**src/rtl/debug_scan_sequencer_if.sv**
```systemverilog
// debug_scan_sequencer_if: valid/ready byte stream carrying scan frames out of the sequencer
interface debug_scan_sequencer_if;
  logic [7:0] tx_data;
  logic       tx_valid;
  logic       tx_ready;
  modport master (output tx_data, tx_valid, input tx_ready);
  modport slave  (input tx_data, tx_valid, output tx_ready);
endinterface

```
**src/rtl/debug_scan_sequencer.sv**
```systemverilog
// debug_scan_sequencer: scans debug mux selectors and streams snapshots; DEBUG_SCAN_FRAMING_EN adds A5 header and XOR checksum
module debug_scan_sequencer #(
  parameter int NUM_SEL       = 11,
  parameter int SETTLE_CYCLES = 2
) (
  input  logic                          clk,
  input  logic                          rst,
  input  logic                          start,
  output logic                          busy,
  output logic [7:0]                    debug_config_out,
  output logic                          debug_en,
  input  logic [7:0]                    debug_select_in,
  debug_scan_sequencer_if.master        tx,
  output logic                          frame_done
);
  localparam int CW = $clog2(SETTLE_CYCLES + 1);
  localparam logic [7:0] LAST = 8'(NUM_SEL - 1);
  typedef enum logic [2:0] {IDLE, HDR, LOAD, SETTLE, SEND, CHK, DONE} state_t;
  state_t state;
  logic [7:0] idx;
  logic [CW-1:0] cnt;
  logic xfer;
`ifdef DEBUG_SCAN_FRAMING_EN
  logic [7:0] chk;
`endif
  assign xfer = tx.tx_valid && tx.tx_ready;
  always_ff @(posedge clk) begin
    if (rst) begin
      state            <= IDLE;
      busy             <= 1'b0;
      debug_en         <= 1'b0;
      debug_config_out <= 8'h00;
      tx.tx_data       <= 8'h00;
      tx.tx_valid      <= 1'b0;
      frame_done       <= 1'b0;
      idx              <= 8'h00;
      cnt              <= '0;
`ifdef DEBUG_SCAN_FRAMING_EN
      chk              <= 8'h00;
`endif
    end else begin
      frame_done <= 1'b0;
      debug_en   <= 1'b0;
      case (state)
        IDLE: begin
          idx <= 8'h00;
          if (start) begin
            busy <= 1'b1;
`ifdef DEBUG_SCAN_FRAMING_EN
            state       <= HDR;
            tx.tx_data  <= 8'hA5;
            tx.tx_valid <= 1'b1;
            chk         <= 8'h00;
`else
            state            <= LOAD;
            debug_en         <= 1'b1;
            debug_config_out <= 8'h00;
`endif
          end
        end
`ifdef DEBUG_SCAN_FRAMING_EN
        HDR: if (xfer) begin
          tx.tx_valid      <= 1'b0;
          state            <= LOAD;
          debug_en         <= 1'b1;
          debug_config_out <= idx;
        end
`endif
        LOAD: begin
          state <= SETTLE;
          cnt   <= CW'(SETTLE_CYCLES);
        end
        SETTLE: begin
          if (cnt == CW'(1)) begin
            tx.tx_data  <= debug_select_in;
            tx.tx_valid <= 1'b1;
            state       <= SEND;
`ifdef DEBUG_SCAN_FRAMING_EN
            chk         <= chk ^ debug_select_in;
`endif
          end else
            cnt <= cnt - CW'(1);
        end
        SEND: if (xfer) begin
          if (idx == LAST) begin
`ifdef DEBUG_SCAN_FRAMING_EN
            state      <= CHK;
            tx.tx_data <= chk;
`else
            tx.tx_valid <= 1'b0;
            state       <= DONE;
            frame_done  <= 1'b1;
`endif
          end else begin
            tx.tx_valid      <= 1'b0;
            idx              <= idx + 8'd1;
            debug_config_out <= idx + 8'd1;
            debug_en         <= 1'b1;
            state            <= LOAD;
          end
        end
`ifdef DEBUG_SCAN_FRAMING_EN
        CHK: if (xfer) begin
          tx.tx_valid <= 1'b0;
          state       <= DONE;
          frame_done  <= 1'b1;
        end
`endif
        DONE: begin
          busy  <= 1'b0;
          state <= IDLE;
        end
        default: state <= IDLE;
      endcase
    end
  end
endmodule

```
**src/flat_wrapper.sv**
```systemverilog
// flat-port wrapper written by rule: the top's interface ports become plain ports
module debug_scan_sequencer_flat 
#(
  parameter int NUM_SEL       = 11,
  parameter int SETTLE_CYCLES = 2
)
  (clk, rst, start, busy, debug_config_out, debug_en, debug_select_in, frame_done, tx_tx_data, tx_tx_valid, tx_tx_ready);
  debug_scan_sequencer_if tx_i ();
  input  logic clk;
  input  logic rst;
  input  logic start;
  output logic busy;
  output logic [7:0] debug_config_out;
  output logic debug_en;
  input  logic [7:0] debug_select_in;
  output logic frame_done;
  output wire logic [$bits(tx_i.tx_data)-1:0] tx_tx_data;
  output wire logic [$bits(tx_i.tx_valid)-1:0] tx_tx_valid;
  input wire logic [$bits(tx_i.tx_ready)-1:0] tx_tx_ready;
  assign tx_tx_data = tx_i.tx_data;
  assign tx_tx_valid = tx_i.tx_valid;
  assign tx_i.tx_ready = tx_tx_ready;
  debug_scan_sequencer #(.NUM_SEL(NUM_SEL), .SETTLE_CYCLES(SETTLE_CYCLES)) u_core (.clk(clk), .rst(rst), .start(start), .busy(busy), .debug_config_out(debug_config_out), .debug_en(debug_en), .debug_select_in(debug_select_in), .tx(tx_i), .frame_done(frame_done));
endmodule
```
**config.mk**
```make
export PLATFORM = asap7
export DESIGN_NAME = debug_scan_sequencer_flat
export DESIGN_NICKNAME = d
export VERILOG_FILES = /design/src/rtl/debug_scan_sequencer_if.sv /design/src/rtl/debug_scan_sequencer.sv /design/src/flat_wrapper.sv
export SDC_FILE = /design/constraint.sdc
export NUM_CORES = 1
export LEC_CHECK = 0
export BUFFER_PORTS_ARGS = -buffer_cell BUFx2_ASAP7_75t_R
export CORE_ASPECT_RATIO = 0.8
export CORE_MARGIN = 2.5
export CORE_UTILIZATION = 55
export CORNER = BC
export CTS_BUF_LIST = BUFx4_ASAP7_75t_R
export DETAILED_ROUTE_END_ITERATION = 10
export PLACE_DENSITY = 0.8
export SLEW_MARGIN = 10
export SYNTH_ARGS = -nofsm -noshare
export SYNTH_HDL_FRONTEND = slang
export SYNTH_SLANG_ARGS = --single-unit
```
**constraint.sdc**
```tcl
# times in ps, capacitances in fF
create_clock -name clk -period 280 [get_ports clk]
set_clock_uncertainty 5 [all_clocks]
set_input_delay 14 -clock clk [delete_from_list [all_inputs] [get_ports clk]]
set_output_delay 14 -clock clk [all_outputs]
set_load 0.5 [all_outputs]
```
* Yosys cells after proc, flatten, opt, wreduce, memory -nomap -nowiden
Cells that the tools add are included.
** Word-level totals
- Memory bits (read-only) :: 0
- Flip-flop bits (word level) :: 33
- Latch bits :: 0
- Bits in writable memories :: 0
- Output and inout bits :: 20
- Memories :: 0
** Operators by class
- Reduce and logical (&&, ||, !) cells :: 14
- Bitwise gates (word level) :: 2
- Multiplexer cells :: 22
- Multipliers :: 0
- $lt $le $gt $ge :: 0
- Shift operators :: 0
- Equal/unequal tests :: 11
- Div/mod/pow operators :: 0
- Add/subtract/negate cells :: 2
** Operators by type and width (count)
- $pmux 8 s2 :: 2
- $mux 8 :: 3
- $mux 3 :: 4
- $pmux 3 s4 :: 1
- $reduce_and 3->1 :: 3
- $add 8x1->8 const B :: 1
- $eq 8x4->1 const B :: 1
- $reduce_bool 2->1 :: 4
- $mux 1 :: 7
- $eq 3x2->1 const B :: 2
- $eq 3x3->1 const B :: 2
- $ne 2x2->1 const B :: 3
- $pmux 1 s2 :: 3
- $reduce_and 2->1 :: 3
- $ne 2x1->1 const B :: 2
- $pmux 2 s2 :: 1
- $reduce_and 4->1 :: 1
- $logic_not 3->1 :: 1
- $reduce_or 3->1 :: 1
- $eq 2x1->1 const B :: 1
- $mux 2 :: 1
- $not 1->1 :: 2
- $sub 2x1->2 const B :: 1
- $logic_and 1x1->1 :: 1

* Longest topological paths before layout
Gate-level depths: netlist (run 1).
- Depth in word-level cells :: 4
- Mapped depth :: 7
- Mapped depth without buffers :: 5

* Worst setup path after synthesis (run 1)
OpenSTA, ideal clock, no wires.
- Path kind :: reg2reg
- From :: register u_core.idx[4]
- To :: register u_core.debug_config_out[0]
- Clock period less this slack :: 209.9 ps
- Stages on the path, launching flop included :: 7
- Setup time :: 10.1 ps
- Slack :: 70.1 ps
- Arrival time :: 194.8 ps
- Path buffers :: 1
- Path through :: DFFHQNx1 -> AND2x4 -> AND5x2 -> AOI211x1 -> BUFx6f -> AO21x1 -> OA211x2
** Between the ends
- Word-level cells in the longest chain between the ends :: 3
** Ends and longest elaborated chain
- start, declared :: RTL line debug_scan_sequencer.sv:20 : logic [7:0] idx;
- start signal, assigned :: RTL line debug_scan_sequencer.sv:96 : idx <= idx + 8'd1;
- $eq 8x4->1 :: RTL line debug_scan_sequencer.sv:85 : if (idx == LAST) begin
- $ne 2x2->1 (no source line)
- $reduce_and 4->1 (no source line)
- end signal, assigned :: RTL line debug_scan_sequencer.sv:97 : debug_config_out <= idx + 8'd1;
- end, declared :: RTL line debug_scan_sequencer.sv:10 : output logic [7:0] debug_config_out,
Every way passes these cells.
A chain may end at the register's enable or synchronous reset.

* Worst setup path in the final report (run 1)
- From :: register u_core.state[2]
- To :: register u_core.debug_config_out[2]
** Between the ends
- Word-level cells in the longest chain between the ends :: 3
- Elaborated cells between the ends (all ways) :: 8
- Those cells by class :: eq/ne: 4; mux: 1; reduce/logical: 3
** Ends and longest elaborated chain
- start, declared :: RTL line debug_scan_sequencer.sv:19 : state_t state;
- start signal, assigned :: RTL line debug_scan_sequencer.sv:29 : state <= IDLE;
- start signal, assigned :: RTL line debug_scan_sequencer.sv:55 : state <= LOAD;
- start signal, assigned :: RTL line debug_scan_sequencer.sv:70 : state <= SETTLE;
- $eq 3x3->1 / $logic_not 3->1 (equally long branches) :: RTL line debug_scan_sequencer.sv:44 : case (state)
- $ne 2x1->1 (no source line), or another cell as far along
- $reduce_and 4->1 (no source line)
Several ways; a longest one is shown, not always the timed one.

==> summary.txt, run 1 <==
Finish
  – Layout overhead on the synthesized area: 21.1%
  – NumNets Final: 241
  – ANT cells: 0
  – Final instance area: 28.7 um^2
  – # fillers: 200
  – Proportion of layout cells with a drive suffix above 1: 43.5%

GRT
  – Largest net degree at the start of global routing: 21
  – Vias in the first global route: 1654
  – Gr usage total: 4.49%
  – Overflow after GRT: 0
  – First-pass GRT wire length: 776 um

Die
  – Die height: 10.9 um
  – Die W: 12.3 um
  – I/O Pins: 32
  – Row cnt: 21
  – Core Area: 41.3 um^2
  – Full die area: 134 um^2
  – Initial Util: 57.4%

Power
  – Pleak: 16.8 nW
  – Clk pwr share: 20.7%
  – Pwr/cell area: 19300 nW/um^2
  – Cell internal pwr: 0.000370 W
  – Switching share of power: 33.4%
  – Logic gate share of total power: 34.3%
  – Switching pwr: 0.000185 W
  – Sequential share of power: 45.0%
  – Worst vdd ir: 0.00565 V

Critical path
  – Worst Setup Start Kind: flip-flop
  – CP Class: flip-flop to flip-flop
  – Critical Path AT: 240 ps
  – Worst path required time: 304 ps
  – Kind of end point of the critical path: flip-flop
  – Critical path fanouts, max: 10

Hold path
  – Hold Crit Class: input pin to flip-flop

Clock network
  – Clock transition at path regs: 16 ps
  – Longest Clk Path Bufs: 2
  – Postcts setup bufs: 0
  – Worst skew pair latency: 41 ps
  – H-tree depth: 2
  – CTS tree: built
  – Root buffer cell: BUFx4
  – CTS sink count: 33
  – TritonCTS buffer count: 5

Logic synthesis
  – Syn Inst Count: 179
  – Post-synth cell types: 27
  – Post-Syn Nets: 191
  – Syn. warnings: 1
  – Synthesized area per cell: 0.133 um^2
  – Post-synthesis cell area: 23.7 um^2
  – Register area share after synthesis: 40.6%
  – Yosys reg bits: 33

STA
  – Final worst path period need: 216 ps
  – Fin Setup TNS: 0 ps
  – Achievable Freq: 4620 MHz
  – # setup viols final: 0
  – Worst-margin pin slew: 111 ps
  – Fin. max-slew vios: 0
  – Max transition margin: 65.4%
  – Final hold vios: 0
  – Final worst path period share: 77.3%
  – Final WS setup: 63.7 ps
  – RSZ-0062 raised after global routing: no

Drt
  – DRT iter0 DRCs: 44
  – M3 WL post-DR: 244 um
  – Wl on M2: 176 um
  – WL M4: 62 um
  – Antenna Nets Post-Route: 0
  – Drt wl/cell: 1.84 um
  – Vias per cell: 6.68
  – Total Wirelength: 500 um
  – Pre-antenna DRT Iters: 3
  – # DRC: 0
  – Via count: 1818

Placed design
  – Area after DPL: 26.6 um^2
  – PortBufs: 31
  – Post-DP HPWL: 364 um
  – Pre-CTS WS: 66.9 ps
  – RePlAce Congestion: 0.531

Flow run
  – Max_cap viols: 0

Status
  – Status: finished, final reports clean
state kept, by name, indices dropped and copies added (netlist names):
name / count
u_core.state: 3
u_core.idx: 8
u_core.busy: 1
u_core.tx.tx_data: 8
u_core.debug_config_out: 8
u_core.tx.tx_valid: 1
u_core.frame_done: 1
u_core.debug_en: 1
u_core.cnt: 2
worst paths after layout:
path | from | to | slack, ps | cells after the start
setup / recovery | u_core.state[2] | u_core.debug_config_out[2] | 64 | 6
hold / removal | rst | u_core.idx[7] | 2 | 3
setup reg to reg | u_core.state[2] | u_core.debug_config_out[2] | 64 | 6
hold reg to reg | u_core.debug_config_out[3] | u_core.debug_config_out[3] | 36 | 1
worst max-delay path, stage by stage, from the launching register on:
cell and delay (ps):
DFFHQNx1 60, INVx2 23, AND3x4 26, AOI211x1 29, BUFx3 30, OA21x2 19
AOI221x1 11
repair_timing:
item / in CTS / in global routing
endpoints found under the setup margin: 0 / 0
endpoints found under the hold margin: 19 / 0
hold buffers: 19 / 0
gates resized for setup: 0 / 0
synth_stat cells:
cell | count | area, um^2
DFFHQNx1 | 33 | 9.62
INVx1 | 30 | 1.31
NAND2x1 | 15 | 1.31
OA211x2 | 15 | 1.75
AO21x1 | 12 | 1.05
AND3x1 | 8 | 0.700
AOI211x1 | 8 | 1.40
AND2x2 | 7 | 0.612
OA21x2 | 7 | 0.714
BUFx2 | 6 | 0.437
OR3x1 | 6 | 0.525
XNOR2x2 | 5 | 0.802
NOR2x1 | 4 | 0.350
AOI21x1 | 3 | 0.350
OAI21x1 | 3 | 0.350
OR4x1 | 3 | 0.306
AND4x1 | 2 | 0.204
AOI221x1 | 2 | 0.408
BUFx3 | 2 | 0.175
AND2x4 | 1 | 0.146
AND3x4 | 1 | 0.204
AND5x2 | 1 | 0.292
AO211x2 | 1 | 0.233
AO32x1 | 1 | 0.117
BUFx6f | 1 | 0.146
INVx2 | 1 | 0.0583
NAND2x2 | 1 | 0.146
logic make-up after synthesis:
logic type / Yosys count / synth area share [%]
AO/OA/AOI/OAI: 52 / 26.9
AND/OR/NAND/NOR: 49 / 20.2
buffers and inverters: 40 / 8.97
flip-flops: 33 / 40.6
XOR/XNOR: 5 / 3.38
cells in the final DEF, fill, tap and decap left out, drive strengths merged, types with 4 or more instances in the layout:
cell type	netlist	layout
BUF	9	58
DFFHQN	33	33
INV	31	33
NAND2	16	16
OA211	15	15
AO21	12	12
AND3	9	9
AOI211	8	8
AND2	8	8
OA21	7	7
OR3	6	6
XNOR2	5	5
NOR2	4	4
final cells by class:
cell class                      count  area [um^2]  area share (%)
Inverter                           31         1.37            4.77
Clock buffer                        6        0.612            2.13
Tap cell                           42         1.22            4.26
Clock inverter                      2        0.117           0.406
Timing Repair Buffer               52         3.82            13.3
Multi-Input combinational cell    106         12.0            41.7
Sequential cell                    33         9.62            33.5
power groups by stage:
stage	Clock, W	Sequential, W	Combinational (W)
detailed placement	0	0.000255	0.000184
finish	0.000115	0.000250	0.000190
CTS	0.000116	0.000250	0.000190
global route	0.000120	0.000252	0.000198
global placement	0	0.000255	0.000182
floorplan	0	0.000250	0.000162
per-layer routing:
layer  track usage, %  up-vias  part of all wire, %
M7                  0        -                    0
M5               1.58        0                  3.4
M2               8.93      944                   35
M1                  -      706                    -
M6                  0        0                    0
M3               8.78      140                   49
M4               2.66       28                   12
stage by stage:
step / std cells / power [W] / util, % / hold WS, ps
final: 272 / 0.000555 / 69.5 / 1.77
after global routing: 272 / 0.000569 / 69.5 / 3.21
after CTS: 272 / 0.000555 / 69.5 / 2.40
after detailed placement: 245 / 0.000439 / 64.4 / 27.7
after global placement: 245 / 0.000437 / 64.4 / 27.7
after floorplan: 179 / 0.000412 / - / 9.13
Note: power is estimated with default switching activity, not from simulation.
==> run 2: changes to the inputs <==
clock period = 213 ps   (was 280 ps; I/O delays follow)
==> summary.txt, run 2 (synthesis gave the netlist of run 1 again) <==
Status
  – Status: finished, final reports clean

Drt
  – Via count: 1788 (-1.7%)
  – # DRC: 0 (unchanged)
  – Pre-antenna DRT Iters: 2 (-1)
  – Vias per cell: 6.41 (-4.1%)
  – Antenna Nets Post-Route: 0 (unchanged)
  – Drt wl/cell: 1.72 um (-6.2%)
  – Total Wirelength: 481 um (-3.8%)
  – DRT iter0 DRCs: 32 (-27%)

Clock network
  – TritonCTS buffer count: 5 (unchanged)
  – Longest Clk Path Bufs: 2 (unchanged)
  – Worst skew pair latency: 41 ps (about the same)
  – CTS resizes: 0 (unchanged)
  – CTS sink count: 33 (unchanged)
  – H-tree depth: 2 (unchanged)
  – Postcts setup bufs: 0 (unchanged)
  – CTS tree: built
  – Post-CTS Hold Buffers: 19 (unchanged)
  – Clock transition at path regs: 15 ps (about the same)
  – Root buffer cell: BUFx4

Power
  – Worst vdd ir: 0.00766 V (+36%)
  – Sequential share of power: 43.3% (-1.7 points)
  – Logic gate share of total power: 37.0% (+2.7 points)
  – Switching share of power: 32.7% (-0.70 points)
  – Pwr/cell area: 25100 nW/um^2 (+30%)
  – Switching pwr: 0.000241 W (+30%)
  – Cell internal pwr: 0.000496 W (+34%)
  – Overall power: 0.000737 W (+33%)
  – Pleak: 17.7 nW (+5.3%)
  – Clk pwr share: 19.7% (-1.0 points)

Finish
  – Register area: 9.62 um^2 (unchanged)
  – Final instance area: 29.4 um^2 (+2.2%)
  – Largest registers: u_core.debug_config_out (8), u_core.idx (8), u_core.tx.tx_data (8)
  – Most common cell after layout, fill and taps aside: BUFx2
  – Layout overhead on the synthesized area: 23.8%
  – Commonest non-fill, non-tap cells in the layout: BUFx2 (50), DFFHQNx1 (33), INVx1 (30)
  – Proportion of layout cells with a drive suffix above 1: 45.1% (+1.7 points)
  – Post-layout util: 71.1% (+1.6 points)
  – # fillers: 233 (+17%)
  – ANT cells: 0 (unchanged)
  – NumNets Final: 249 (+3.3%)
  – Finished Layout Cells: 279 (+2.6%)
  – Area of the multi-input gates: 12.0 um^2 (unchanged)

Critical path
  – Worst reg-to-reg setup slack: 11 ps (-53 ps)
  – CP Class: flip-flop to flip-flop
  – Worst Setup Start Kind: flip-flop
  – Reg2reg start: u_core.idx[7]
  – Crit path to: u_core.debug_config_out[2]
  – Critical-path cell list: AND2x4 -> AND5x2 -> AOI211x1 -> BUFx3 -> OA21x2 -> AOI221x1
  – Slowest CP cell: DFFHQNx1
  – R2R cell count: 6 (unchanged)
  – Worst Setup SP: u_core.idx[7]
  – Critical path fanouts, max: 10 (unchanged)
  – Critical Path AT: 225 ps (-16 ps)
  – Slowest stage delay, CP: 44 ps (-15 ps)
  – RR Endpoint: u_core.debug_config_out[2]
  – Worst path required time: 236 ps (-69 ps)
  – Kind of end point of the critical path: flip-flop

STA
  – Final worst path period need: 202 ps (-14.2 ps)
  – Final hold vios: 0 (unchanged)
  – Worst-margin pin slew: 69.1 ps (-41.5 ps)
  – Max transition margin: 78.4% (+13 points)
  – Final worst path period share: 94.9% (+18 points)
  – Fin Setup TNS: 0 ps (unchanged)
  – RSZ-0062 raised after global routing: no
  – Fin. max-slew vios: 0 (unchanged)
  – # setup viols final: 0 (unchanged)
  – Achievable Freq: 4950 MHz (+7.1%)

Die
  – I/O Pins: 32 (unchanged)
  – Die height: 10.9 um (unchanged)
  – Full die area: 134 um^2 (unchanged)
  – Initial Util: 57.4% (unchanged)
  – Row cnt: 21 (unchanged)
  – Core Area: 41.3 um^2 (unchanged)
  – Die W: 12.3 um (unchanged)

GRT
  – First-pass GRT wire length: 762 um (-1.8%)
  – Overflow after GRT: 0 (unchanged)
  – Vias in the first global route: 1598 (-3.4%)
  – Gr usage total: 4.35% (-0.14 points)
  – Largest net degree at the start of global routing: 20 (-4.8%)

Placed design
  – Area after DPL: 27.3 um^2 (+2.6%)
  – PortBufs: 31 (unchanged)
  – Post-DP HPWL: 368 um (+0.99%)
  – Placed cells: 253 (+3.3%)
  – RePlAce Congestion: 0.535 (+0.73%)

Hold path
  – Hold Crit Class: input pin to flip-flop
  – Hold_sp: tx_tx_ready

Flow run
  – Max_cap viols: 0 (unchanged)
run 2: changes by cell type in the layout (fill, tap and decap cells not counted), sizes merged:
cell	before	now
INV	33	32
BUF	58	66
run 2: power groups by stage:
stage	clock network [W]	logic [W]	registers, W
global placement	0	0.000263	0.000326
global route	0.000153	0.000285	0.000321
detailed placement	0	0.000265	0.000327
floorplan	0	0.000213	0.000328
finish	0.000145	0.000273	0.000319
CTS	0.000147	0.000273	0.000319
run 2: final cells by class:
| cell class | instances | share of cell area (%) |
|---|---|---|
| clock buffer | 6 | 2.08 |
| clock inverter | 1 | 0.199 |
| inverter | 31 | 4.67 |
| multi-input combinational | 106 | 40.7 |
| sequential | 33 | 32.8 |
| tap | 42 | 4.17 |
| timing repair buffer | 60 | 15.4 |
run 2: worst min path at each step:
stage	cells after the start	endpoint	slack [ps]
final	4	u_core.tx.tx_valid	1
after global routing	4	u_core.tx.tx_valid	2
after CTS	4	u_core.tx.tx_valid	0.2
after detailed placement	2	u_core.frame_done	24
after global placement	2	u_core.frame_done	24
after floorplan	1	u_core.frame_done	6
run 2: layer usage:
metal	wire, um	part of all wire [%]	GRT usage, %
M2	185	38	9.38
M3	225	47	7.93
M4	54	11	2.60
M5	16	3.3	1.46
M6	0	0	0
M7	0	0	0
run 2: worst max-delay path: cells and delay by family (launching register included):
kind | cells | cell delay, ps
and+or+nand+nor | 2 | 49
buffers and inverters | 1 | 30
AOI/OAI and AO/OA | 3 | 60
DFF | 1 | 44
run 2: through the flow:
stage	hold slack (ps)	setup slack [ps]
after floorplan	5.78	3.07
after global placement	23.8	15.9
after detailed placement	23.8	12.6
after CTS	0.153	11.5
after global routing	1.56	5.95
final	1.11	10.9
